**config.mk**
```make
export PLATFORM = asap7
export DESIGN_NAME = ex_wb_stage
export DESIGN_NICKNAME = d
export VERILOG_FILES = /design/src/rtl/ex_wb_stage.sv
export SDC_FILE = /design/constraint.sdc
export NUM_CORES = 1
export LEC_CHECK = 0
export ABC_CLOCK_PERIOD_IN_PS = 190
export BUFFER_PORTS_ARGS = -buffer_cell BUFx2_ASAP7_75t_R
export CORE_MARGIN = 1
export CORE_UTILIZATION = 30
export CORNER = BC
export DETAILED_ROUTE_END_ITERATION = 6
export PLACE_DENSITY = 0.49
export SLEW_MARGIN = 20
export SYNTH_ARGS = -nofsm -noshare
export SYNTH_HDL_FRONTEND = slang
export SYNTH_SLANG_ARGS = --single-unit
export TNS_END_PERCENT = 50
```
**constraint.sdc**
```tcl
# times in ps, capacitances in fF
create_clock -name clk_i -period 190 [get_ports clk_i]
set_clock_uncertainty 15 [all_clocks]
set_input_delay 57 -clock clk_i [delete_from_list [all_inputs] [get_ports clk_i]]
set_output_delay 57 -clock clk_i [all_outputs]
set_load 0.5 [all_outputs]
```
**src/rtl/ex_wb_stage.sv**
```systemverilog
// EX->WB stage: 2-entry skid buffer feeding the register-file write port, plus taken-branch redirect.
// Define EX_WB_FWD_EN to add the fwd_* outputs that expose the youngest buffered write.
module ex_wb_stage #(
  parameter int DATA_WIDTH     = 32,
  parameter int ADDR_WIDTH     = 32,
  parameter int REG_ADDR_WIDTH = 5
) (
  input  logic                      clk_i,
  input  logic                      rst_i,
  input  logic                      in_valid_i,
  output logic                      in_ready_o,
  input  logic [DATA_WIDTH-1:0]     alu_result_i,
  input  logic [REG_ADDR_WIDTH-1:0] rd_i,
  input  logic                      we_i,
  input  logic                      is_branch_i,
  input  logic [ADDR_WIDTH-1:0]     branch_target_i,
  input  logic                      flush_i,
  output logic                      wb_valid_o,
  input  logic                      wb_ready_i,
  output logic [REG_ADDR_WIDTH-1:0] wb_rd_o,
  output logic [DATA_WIDTH-1:0]     wb_data_o,
  output logic                      wb_we_o,
`ifdef EX_WB_FWD_EN
  output logic                      fwd_valid_o,
  output logic [REG_ADDR_WIDTH-1:0] fwd_rd_o,
  output logic [DATA_WIDTH-1:0]     fwd_data_o,
`endif
  output logic                      redirect_valid_o,
  output logic [ADDR_WIDTH-1:0]     redirect_pc_o
);

  logic                      r_out_vld, r_out_we;
  logic [REG_ADDR_WIDTH-1:0] r_out_rd;
  logic [DATA_WIDTH-1:0]     r_out_data;
  logic                      r_skid_vld, r_skid_we;
  logic [REG_ADDR_WIDTH-1:0] r_skid_rd;
  logic [DATA_WIDTH-1:0]     r_skid_data;
  logic                      r_in_ready;
  logic                      r_redir_vld;
  logic [ADDR_WIDTH-1:0]     r_redir_pc;

  logic w_acc, w_out_free, w_in_we, w_taken;

  assign w_acc      = in_valid_i && r_in_ready;
  assign w_out_free = !r_out_vld || wb_ready_i;
  // Branches never write back, and x0 is hardwired so writes to it are dropped here.
  assign w_in_we    = we_i && (rd_i != '0) && !is_branch_i;
  assign w_taken    = w_acc && is_branch_i && alu_result_i[0];

  always_ff @(posedge clk_i) begin
    if (rst_i) begin
      r_out_vld   <= 1'b0;
      r_out_we    <= 1'b0;
      r_out_rd    <= '0;
      r_out_data  <= '0;
      r_skid_vld  <= 1'b0;
      r_skid_we   <= 1'b0;
      r_skid_rd   <= '0;
      r_skid_data <= '0;
      r_in_ready  <= 1'b1;
      r_redir_vld <= 1'b0;
      r_redir_pc  <= '0;
    end else if (flush_i) begin
      r_out_vld   <= 1'b0;
      r_skid_vld  <= 1'b0;
      r_in_ready  <= 1'b1;
      r_redir_vld <= 1'b0;
    end else begin
      if (w_out_free) begin
        if (r_skid_vld) begin
          r_out_vld  <= 1'b1;
          r_out_we   <= r_skid_we;
          r_out_rd   <= r_skid_rd;
          r_out_data <= r_skid_data;
          r_skid_vld <= w_acc;
          r_in_ready <= !w_acc;
          if (w_acc) begin
            r_skid_we   <= w_in_we;
            r_skid_rd   <= rd_i;
            r_skid_data <= alu_result_i;
          end
        end else begin
          r_out_vld  <= w_acc;
          r_in_ready <= 1'b1;
          if (w_acc) begin
            r_out_we   <= w_in_we;
            r_out_rd   <= rd_i;
            r_out_data <= alu_result_i;
          end
        end
      end else if (w_acc) begin
        r_skid_vld  <= 1'b1;
        r_skid_we   <= w_in_we;
        r_skid_rd   <= rd_i;
        r_skid_data <= alu_result_i;
        r_in_ready  <= 1'b0;
      end
      r_redir_vld <= w_taken;
      if (w_taken) r_redir_pc <= branch_target_i;
    end
  end

  assign in_ready_o       = r_in_ready;
  assign wb_valid_o       = r_out_vld;
  assign wb_we_o          = r_out_we;
  assign wb_rd_o          = r_out_rd;
  assign wb_data_o        = r_out_data;
  assign redirect_valid_o = r_redir_vld;
  assign redirect_pc_o    = r_redir_pc;

`ifdef EX_WB_FWD_EN
  // Youngest entry wins; fields are zeroed when nothing forwardable is buffered.
  logic w_fwd_vld;
  assign w_fwd_vld   = r_skid_vld ? r_skid_we : (r_out_vld && r_out_we);
  assign fwd_valid_o = w_fwd_vld;
  assign fwd_rd_o    = !w_fwd_vld ? '0 : (r_skid_vld ? r_skid_rd : r_out_rd);
  assign fwd_data_o  = !w_fwd_vld ? '0 : (r_skid_vld ? r_skid_data : r_out_data);
`endif

endmodule

```
Word level (Yosys, flattened, before mapping)
Cells that the tools add are included.
{"block": "word_totals", "register_bits": 112, "in_bits": 76, "out_inout_bits": 73, "elab_cells": 51}
{"block": "op_classes", "eq_ne": 1, "n_mux": 22, "n_bitwise": 1, "reduce_logical": 16}
{"cell": "two-way mux 32 bit", "n": 5}
{"cell": "two-way mux 5 bit", "n": 5}
{"cell": "two-way mux 1 bit", "n": 12}
{"cell": "logical AND 1 bit", "n": 5}
{"cell": "nonzero test 5 bit", "n": 1}
{"cell": "AND reduction 2 bit", "n": 2}
{"cell": "nonzero test 2 bit", "n": 2}
{"cell": "logical NOT 1 bit", "n": 3}
{"cell": "AND reduction 3 bit", "n": 1}
{"cell": "inequality test 2 bit, second input constant", "n": 1}
{"cell": "OR reduction 2 bit", "n": 1}
{"cell": "logical OR 1 bit", "n": 1}
{"cell": "inverter 1 bit", "n": 1}

Longest topological paths before layout
Gate-level depths: netlist of the first run.
{"block": "logic_depth", "ltp_word": 6, "ltp_mapped": 7, "mapped_depth_nobuf": 4}

Least setup slack after synthesis of the first run
OpenSTA, ideal clock, no wires.
{"block": "synth_timing", "kind": "input to register", "startpoint": "input is_branch_i", "endpoint": "register r_redir_pc[10], in the netlist redirect_pc_o[10]", "setup_ps": 15.2, "arrival_ps": 170.5, "required_ps": 159.8, "path_slack_ps": -10.7, "path_stages": 6, "n_path_buf": 2, "cell_sequence": "INVx1 > OR5x1 > BUFx3 > BUFx3 > NAND2x1 > OA211x2"}
{"block": "synth_via", "elab_chain_cells": 3}
{"item": "start, declared", "line_no": "15", "text": "input logic is_branch_i,"}
{"item": "logical AND 1 bit (2 in a row)", "line_no": "48", "text": "assign w_taken = w_acc && is_branch_i && alu_result_i[0];"}
{"item": "AND reduction 2 bit (no source line)"}
{"item": "end signal, assigned", "line_no": "99", "text": "if (w_taken) r_redir_pc <= branch_target_i;"}
{"item": "end, declared", "line_no": "40", "text": "logic [ADDR_WIDTH-1:0] r_redir_pc;"}
Every way passes these cells.
A chain may end at the register's enable or synchronous reset.

Worst setup path in the final report of the first run
{"block": "layout_timing", "startpoint": "register r_out_vld, in the netlist wb_valid_o", "endpoint": "output wb_valid_o"}
{"item": "start, declared", "line_no": "32", "text": "logic r_out_vld, r_out_we;"}
{"item": "start signal, assigned", "line_no": "83", "text": "r_out_vld <= w_acc;"}
{"item": "end, declared", "line_no": "18", "text": "output logic wb_valid_o,"}
No word-level cell between the ends.

==> results of run 1 <==
-- registers in the layout, summed over array words and instances (netlist names) --
register and cells:
r_skid_data 32, redirect_pc_o 32, wb_data_o 32, r_skid_rd 5, wb_rd_o 5, in_ready_o 1
r_skid_vld 1, r_skid_we 1, redirect_valid_o 1, wb_valid_o 1, wb_we_o 1
-- power by group through the flow --
stage,Combinational [mW],Sequential [mW],Clock (mW)
after floorplan,0.155,0.989,0
after global placement,0.254,0.992,0
after detailed placement,0.255,0.992,0
after CTS,0.273,0.954,0.633
after global routing,0.321,0.957,0.657
final,0.305,0.954,0.622
-- critical path, stage by stage, from the launching register on --
cell	delay, ps
DFFHQNx1	43
BUFx3	16
INVx2	5
BUFx3	11
-- area by class of cell --
| type | count | share of cell area (%) |
|---|---|---|
| Timing Repair Buffer | 232 | 21.66 |
| Clock inverter | 2 | 0.1501 |
| Multi-Input combinational cell | 307 | 35.10 |
| Inverter | 82 | 3.738 |
| Clock buffer | 14 | 2.282 |
| Sequential cell | 112 | 33.64 |
| Tap cell | 114 | 3.423 |
-- placed cells by master (no fill, tap or decap), types with 2 or more instances in the layout --
cell,instances
BUFx24,2
NAND2x1,92
AND3x1,38
BUFx4f,3
NOR2x1,2
AOI211x1,37
BUFx4,9
BUFx2,78
BUFx12f,4
INVx2,3
BUFx6f,17
OA21x2,40
OA211x2,70
NAND2x2,16
BUFx3,131
NOR2x2,2
INVx1,79
INVx3,2
DFFHQNx1,111
-- per-layer routing --
layer  vias to the layer above  wire length (um)  track usage (%)
M2                        2865               732            15.68
M4                          73               168            2.096
M3                         295               770            12.13
M7                           -                 0                0
M6                           0                 0                0
M1                        2220                 -                -
M5                           0                68            2.421
-- stage by stage --
step | area (um^2) | power (mW) | std cells | setup WS (ps)
final | 97.12 | 1.882 | 863 | -7.916
after global routing | 97.12 | 1.935 | 863 | -14.51
after CTS | 92.15 | 1.860 | 832 | -10.40
after detailed placement | 87.79 | 1.247 | 797 | -29.42
after global placement | 87.79 | 1.246 | 797 | -28.20
after floorplan | 74.29 | 1.144 | 549 | -6.604
-- kinds of logic (layout without fill, tap and decap cells) --
| logic type | after synthesis | in the layout |
|---|---|---|
| buffers and inverters | 130 | 330 |
| DFF | 112 | 112 |
| and+or+nand+nor | 156 | 156 |
| AOI/OAI and AO/OA | 151 | 151 |
-- final timing paths --
kind	from	end	slack [ps]	depth (start not counted)
worst max-delay path	wb_valid_o$_SDFFE_PP0P_	wb_valid_o	-8	3
worst min-delay path	branch_target_i[23]	redirect_pc_o[23]$_SDFFE_PP0P_	7	2
worst max register to register	in_ready_o$_SDFFE_PP1P_	r_skid_data[12]$_SDFFE_PP0P_	-6	6
worst min register to register	wb_data_o[30]$_SDFFE_PP0P_	wb_data_o[30]$_SDFFE_PP0P_	26	1
-- what timing repair did --
action | in CTS | in global routing
endpoints found under the setup margin | 50 | 154
gates cloned | 0 | 3
setup buffers | 19 | 28
gates resized for setup | 21 | 77
hold buffers | 0 | 0
pin swaps | 0 | 7
==> results.py, run 1 <==
metrics = {
    "run_status": {
        "outcome": "finished with violations",
        "failed_checks": "setup timing",
    },
    "synth": {
        "synth-main-ff-cell": "DFFHQNx1",
        "yosys.area_share.simple_pct": 18.79,
        "yosys_warnings": 1,
        "synth.area.top_cells": "DFFHQNx1 45%, NAND2x1 13%, OA211x2 11%, AOI211x1 8.8%, OA21x2 5.6%",
        "synth_nets": 625,
        "yosysMostFrequentCell": "DFFHQNx1",
        "synthCells": 549,
        "synth_top_cell_area_share_pct": 44.64,
        "yosysSeqAreaShare_pct": 44.64,
        "synth_comb_area_leader": "compound AO/OA/AOI/OAI gates",
        "syn_area_um2": 73.16,
        "ys_types": 19,
        "synth_top_area_cell": "DFFHQNx1",
        "synth-seq-cells": 112,
        "synth_compound_area_share_pct": 26.31,
        "synthAdderAreaFrac_pct": 0,
        "syn_area_per_cell_um2": 0.1333,
        "synth_common_cells": "112 x DFFHQNx1, 108 x NAND2x1, 82 x INVx1",
        "yosys.area_share.xor_xnor_pct": 0,
        "async_reset_ff_share_pct": 0,
    },
    "floorplanning": {
        "die_w_um": 17.62,
        "fp.dieH_um": 17.62,
        "die-area_um2": 310.3,
        "io_pins": 149,
        "core_um2": 239.3,
        "std_cell_rows": 57,
        "start_util_pct": 30.57,
    },
    "setup_path": {
        "cp_max_fo": 2,
        "worstPathRequired_ps": 118,
        "endpoint_kind": "output port",
        "critPathKind": "reg -> out",
        "worstSetupStartpointType": "register",
        "crit_arrival_ps": 126,
    },
    "route": {
        "drc_errors": 0,
        "drt_pass1_iterations": 4,
        "vias": 5453,
        "drt_iter0_drc": 61,
        "via_per_inst": 6.319,
        "wl_per_cell_um": 2.015,
        "ant_nets": 0,
        "wirelength_mm": 1.739,
    },
    "power": {
        "ir_drop_v": 0.004909,
        "internal_power_mw": 1.420,
        "power_density_nw_per_um2": 19370,
        "clkPwrFrac_pct": 33.1,
        "total_leakage_power_nw": 64.76,
        "p_seq_share_pct": 50.7,
        "power.share.switching_pct": 24.52,
        "pwr-share-comb_pct": 16.2,
        "p_switching_uw": 461.3,
    },
    "layout": {
        "areaGrowthSynthToFinish_pct": 32.74,
        "final_nets": 820,
        "antennaDiodeCount": 0,
        "utilization_pct": 40.58,
        "n_fill_cell": 1168,
        "final-seq-area_um2": 32.67,
        "multi_input_area_um2": 34.09,
        "drive_gt1_share_pct": 51.27,
    },
    "sta": {
        "min_period_ps": 197.9,
        "min_period_over_period_pct": 104.2,
        "hold_ws_ps": 6.522,
        "max_freq_mhz": 5053,
        "rsz0062_at_grt": "yes",
        "fin_ws_ps": -7.916,
        "relSlewSlack_pct": 79.70,
        "finalMaxSlewViolations": 0,
        "tightest_slew_ps": 64.95,
        "setup_violations": 45,
        "fin_tns_setup_ps": -125.5,
        "finalHoldViolations": 0,
    },
    "place": {
        "hpwl_mm": 1.199,
        "gp_congestion": 0.5319,
        "io_buffers": 148,
    },
    "clocking": {
        "cts.sinks": 112,
        "clock_latency_ps": 51,
        "cts-root-buf": "BUFx4",
        "cts_buffers": 9,
        "clock_path_buffers": 2,
        "cts_tree": "built",
        "cts.clk_slew.worst_paths_ps": 28,
        "cts_htree_levels": 3,
    },
    "worst_hold_path": {
        "hold_class": "in -> reg",
    },
    "flow_run": {
        "drv_cap": 0,
    },
    "global_routing": {
        "grt_pass1_wl_mm": 2.603,
        "first_global_vias": 5221,
        "gr-total-overflow": 0,
        "grt_usage_pct": 6.570,
        "grt_start_max_net_pins": 36,
    },
}
Power figures use the tool's default switching activity.
==> inputs of run 2 (changes only) <==
ABC_CLOCK_PERIOD_IN_PS = 170   (was 190)
SKIP_LAST_GASP = 1   (was unset)
clock period = 170 ps   (was 190 ps; I/O delays follow)
==> results.py, run 2 (synthesis gave the netlist of run 1 again) <==
metrics = {
    "layout": {
        "final_nets": 893,
        "final_cell_mix": "150 x BUFx3, 129 x BUFx2, 111 x DFFHQNx1, 88 x NAND2x1, 79 x INVx1",
        "layout.cells.non_filler": 936,
        "antennaDiodeCount": 0,
        "final_area_um2": 103.5,
        "drive_gt1_share_pct": 56.08,
        "final_common_cell": "BUFx3",
        "n_fill_cell": 1245,
        "areaGrowthSynthToFinish_pct": 41.53,
        "utilization_pct": 43.26,
    },
    "floorplanning": {
        "fp.dieH_um": 17.62,
        "io_pins": 149,
        "die_w_um": 17.62,
        "die-area_um2": 310.3,
        "core_um2": 239.3,
        "std_cell_rows": 57,
        "start_util_pct": 30.57,
    },
    "global_routing": {
        "first_global_vias": 5631,
        "grt_usage_pct": 7.009,
        "grt_start_max_net_pins": 28,
        "gr-total-overflow": 0,
        "grt_pass1_wl_mm": 2.796,
    },
    "place": {
        "place_inst": 806,
        "io_buffers": 148,
        "gp_congestion": 0.5093,
        "hpwl_mm": 1.253,
        "placed_cell_area_um2": 89.33,
    },
    "setup_path": {
        "worstSetupStartpointType": "register",
        "critPathKind": "reg -> out",
        "timing.rr.start": "r_skid_vld$_SDFFE_PP0P_",
        "ff2ff_path_depth": 5,
        "endpoint_kind": "output port",
        "worstPathRequired_ps": 104,
        "cp_max_fo": 4,
        "rr_endpoint": "r_skid_we$_SDFFE_PP0P_",
        "r2r_slack_ps": -27,
        "crit_arrival_ps": 138,
    },
    "sta": {
        "relSlewSlack_pct": 83.72,
        "setup_violations": 181,
        "tightest_slew_ps": 52.11,
        "max_freq_mhz": 4905,
        "rsz0062_at_grt": "yes",
        "finalHoldViolations": 0,
        "min_period_ps": 203.9,
        "fin_ws_ps": -33.85,
        "finalMaxSlewViolations": 0,
        "min_period_over_period_pct": 119.9,
        "fin_tns_setup_ps": -2365,
    },
    "run_status": {
        "failed_checks": "setup timing",
        "outcome": "finished with violations",
    },
    "power": {
        "pwr-share-comb_pct": 18.0,
        "power.total_mw": 2.157,
        "clkPwrFrac_pct": 32.6,
        "power_density_nw_per_um2": 20830,
        "internal_power_mw": 1.585,
        "ir_drop_v": 0.005862,
        "p_switching_uw": 571.8,
        "power.share.switching_pct": 26.51,
        "p_seq_share_pct": 49.4,
        "total_leakage_power_nw": 69.54,
    },
    "route": {
        "vias": 5874,
        "via_per_inst": 6.276,
        "wirelength_mm": 1.815,
        "ant_nets": 0,
        "drt_pass1_iterations": 3,
        "drc_errors": 0,
        "drt_iter0_drc": 90,
        "wl_per_cell_um": 1.939,
    },
    "clocking": {
        "cts.clk_slew.worst_paths_ps": 26,
        "clock_latency_ps": 52,
        "cts.sinks": 112,
        "cts_buffers": 9,
        "cts_htree_levels": 3,
        "cts_tree": "built",
        "clock_path_buffers": 2,
        "cts-root-buf": "BUFx4",
    },
    "worst_hold_path": {
        "hp-start": "branch_target_i[1]",
        "worstHoldPathCells": 2,
        "hold_class": "in -> reg",
        "worstHoldEndpoint": "redirect_pc_o[1]$_SDFFE_PP0P_",
    },
    "flow_run": {
        "drv_cap": 0,
    },
}
[run 2: cell types whose count changed in the layout (fill, tap and decap cells not counted), moves of 3 or more]
cell     change
BUFx2       +51
BUFx3       +19
BUFx4f       -3
BUFx6f       +7
NAND2x1      -4
NAND2x2      +4
[run 2: critical path: stages (launching register included)]
cell,delay (ps)
DFFHQNx1,47
INVx1,13
BUFx3,16
BUFx3,12
[run 2: cell type report]
type,instances,area [um^2],share of cell area (%)
timing repair buffer,305,26.55,25.64
sequential,112,32.67,31.55
clock inverter,5,1.210,1.169
inverter,82,3.674,3.548
tap,114,3.324,3.210
clock buffer,11,1.793,1.732
multi-input combinational,307,34.32,33.15
[run 2: metrics by stage]
stage                     worst slack (ps)  hold slack [ps]
final                               -33.85            3.001
after global routing                -39.97           0.1508
after CTS                           -36.13          0.02308
after detailed placement            -52.10            25.09
after global placement              -49.65            25.17
after floorplan                     -20.60            21.97
[run 2: worst max-delay path by stage]
stage	startpoint	depth (start not counted)	endpoint	slack [ps]
floorplan	wb_ready_i	6	r_skid_data[19]$_SDFFE_PP0P_	-21
global placement	in_valid_i	6	redirect_pc_o[10]$_SDFFE_PP0P_	-50
detailed placement	in_valid_i	6	redirect_pc_o[10]$_SDFFE_PP0P_	-52
CTS	in_ready_o$_SDFFE_PP1P_	3	in_ready_o	-36
global route	in_ready_o$_SDFFE_PP1P_	3	in_ready_o	-40
finish	in_ready_o$_SDFFE_PP1P_	3	in_ready_o	-34
[run 2: layer usage]
layer  GRT usage (%)  wire [um]  up-vias
M7                 0          0        -
M5             2.460         71        0
M2             16.36        771     3153
M4             2.109        145       68
M1                 -          -     2366
M3             13.42        826      287
M6                 0          0        0
[run 2: power by group through the flow]
stage	combinational, mW	sequential [mW]	clock [mW]
after floorplan	0.176	1.11	0
after global placement	0.291	1.11	0
after detailed placement	0.293	1.11	0
after CTS	0.356	1.07	0.713
after global routing	0.409	1.07	0.741
final	0.389	1.07	0.703
[run 2: timing repair]
| action | 4_1_cts | 5_1_grt |
|---|---|---|
| setup buffers | 56 | 13 |
| hold buffers | 10 | 32 |
| resized for setup | 62 | 26 |
| endpoints found under the hold margin | 10 | 32 |
| pin swaps | 0 | 30 |
| gates cloned | 3 | 2 |
| setup endpoints to repair | 180 | 180 |
==> inputs of run 3 (changes only) <==
ABC_CLOCK_PERIOD_IN_PS = 200   (was 170)
PLACE_DENSITY = 0.48   (was 0.49)
clock period = 200 ps   (was 170 ps; I/O delays follow)
==> results.py, run 3 (synthesis gave the netlist of run 1 again) <==
metrics = {
    "run_status": {
        "outcome": "finished with violations",
        "failed_checks": "setup timing",
    },
    "sta": {
        "relSlewSlack_pct": 74.48,
        "setup_violations": 1,
        "finalHoldViolations": 0,
        "fin_ws_ps": -0.3507,
        "rsz0062_at_grt": "yes",
        "min_period_over_period_pct": 100.2,
        "min_period_ps": 200.4,
        "tightest_slew_ps": 81.67,
        "max_freq_mhz": 4991,
        "finalMaxSlewViolations": 0,
    },
    "floorplanning": {
        "fp.dieH_um": 17.62,
        "die-area_um2": 310.3,
        "die_w_um": 17.62,
        "std_cell_rows": 57,
        "core_um2": 239.3,
        "start_util_pct": 30.57,
        "io_pins": 149,
    },
    "power": {
        "p_switching_uw": 448.7,
        "internal_power_mw": 1.209,
        "p_seq_share_pct": 54.8,
        "power_density_nw_per_um2": 18510,
        "total_leakage_power_nw": 53.30,
        "clkPwrFrac_pct": 31.0,
        "pwr-share-comb_pct": 14.2,
        "power.total_mw": 1.657,
        "power.share.switching_pct": 27.07,
        "ir_drop_v": 0.004860,
    },
    "clocking": {
        "ctsHoldBuffers": 0,
        "cts-root-buf": "BUFx4",
        "clock_latency_ps": 51,
        "cts.clk_slew.worst_paths_ps": 31,
        "cts.sinks": 112,
        "clock_path_buffers": 2,
        "cts_htree_levels": 3,
        "cts_tree": "built",
        "cts_buffers": 9,
    },
    "flow_run": {
        "drv_cap": 0,
    },
    "place": {
        "gp_congestion": 0.5258,
        "hpwl_mm": 1.237,
        "io_buffers": 148,
        "place_inst": 795,
    },
    "setup_path": {
        "worstPathRequired_ps": 125,
        "cp_max_fo": 2,
        "critPathKind": "reg -> out",
        "crit_arrival_ps": 125,
        "endpoint_kind": "output port",
        "worstSetupStartpointType": "register",
    },
    "layout": {
        "areaGrowthSynthToFinish_pct": 22.36,
        "final_nets": 770,
        "multi_input_area_um2": 33.02,
        "final_common_cell": "BUFx2",
        "final_cell_mix": "146 x BUFx2, 111 x DFFHQNx1, 108 x NAND2x1, 80 x INVx1, 70 x OA211x2",
        "n_fill_cell": 1150,
        "layout.cells.non_filler": 813,
        "final-seq-area_um2": 32.67,
        "drive_gt1_share_pct": 44.92,
        "antennaDiodeCount": 0,
    },
    "route": {
        "ant_nets": 0,
        "vias": 5364,
        "via_per_inst": 6.598,
        "drt_iter0_drc": 78,
        "wl_per_cell_um": 2.090,
        "drt_pass1_iterations": 2,
        "wirelength_mm": 1.699,
        "drc_errors": 0,
    },
    "global_routing": {
        "gr-usage-m2_pct": 15.65,
        "first_global_vias": 5230,
        "gr-total-overflow": 0,
        "grt_start_max_net_pins": 45,
        "top_usage_layer": "M2",
        "gr-usage-m3_pct": 12.35,
        "grt_usage_pct": 6.669,
        "grt_pass1_wl_mm": 2.616,
        "gr-usage-m4_pct": 1.994,
    },
    "worst_hold_path": {
        "hold_class": "in -> reg",
    },
}
run 3: worst paths after layout:
kind | start | endpoint | slack (ps) | cells after the start
worst max-delay path | wb_valid_o$_SDFFE_PP0P_ | wb_valid_o | -0.4 | 3
worst min-delay path | branch_target_i[11] | redirect_pc_o[11]$_SDFFE_PP0P_ | 8 | 2
worst max register to register | r_skid_vld$_SDFFE_PP0P_ | r_skid_data[4]$_SDFFE_PP0P_ | 4 | 5
worst min register to register | wb_rd_o[0]$_SDFFE_PP0P_ | wb_rd_o[0]$_SDFFE_PP0P_ | 26 | 1
run 3: stage by stage:
stage | utilization (%) | setup TNS [ps] | cell area [um^2] | hold slack, ps | worst slack (ps)
after floorplan | - | -46.85 | 73.22 | 21.97 | -1.587
after global placement | 36.33 | -1389 | 86.96 | 24.10 | -20.25
after detailed placement | 36.33 | -1440 | 86.96 | 23.97 | -21.19
after CTS | 37.34 | -4.150 | 89.38 | 8.150 | -4.150
after global routing | 37.40 | -6.757 | 89.52 | 5.217 | -5.416
final | 37.40 | -0.3507 | 89.52 | 8.273 | -0.3507
run 3: critical path: stages (launching register included):
cell	delay (ps)
DFFHQNx1	42
BUFx3	16
INVx2	4
BUFx3	11
run 3: final cells by class:
type                       count  area share [%]
inverter                      82           4.039
clock buffer                  10           1.515
multi-input combinational    307           36.89
clock inverter                 6           1.091
tap                          114           3.713
timing repair buffer         182           16.25
sequential                   112           36.50
run 3: timing repair:
item                                    in CTS  in global routing
setup buffers                                1                  1
endpoints found under the setup margin       2                  7
resized for setup                            0                  4
run 3: layer usage:
metal | routed length (um) | part of all wire (%)
M3 | 749 | 44
M6 | 0 | 0
M7 | 0 | 0
M2 | 733 | 43
M5 | 95 | 5.6
M4 | 121 | 7.1
run 3: power groups by stage:
stage                     Combinational [mW]  Clock [mW]  Sequential, mW
after floorplan                        0.143           0           0.939
after CTS                              0.238       0.520           0.908
after detailed placement               0.237           0           0.942
after global placement                 0.237           0           0.942
after global routing                   0.250       0.541           0.911
final                                  0.236       0.513           0.908
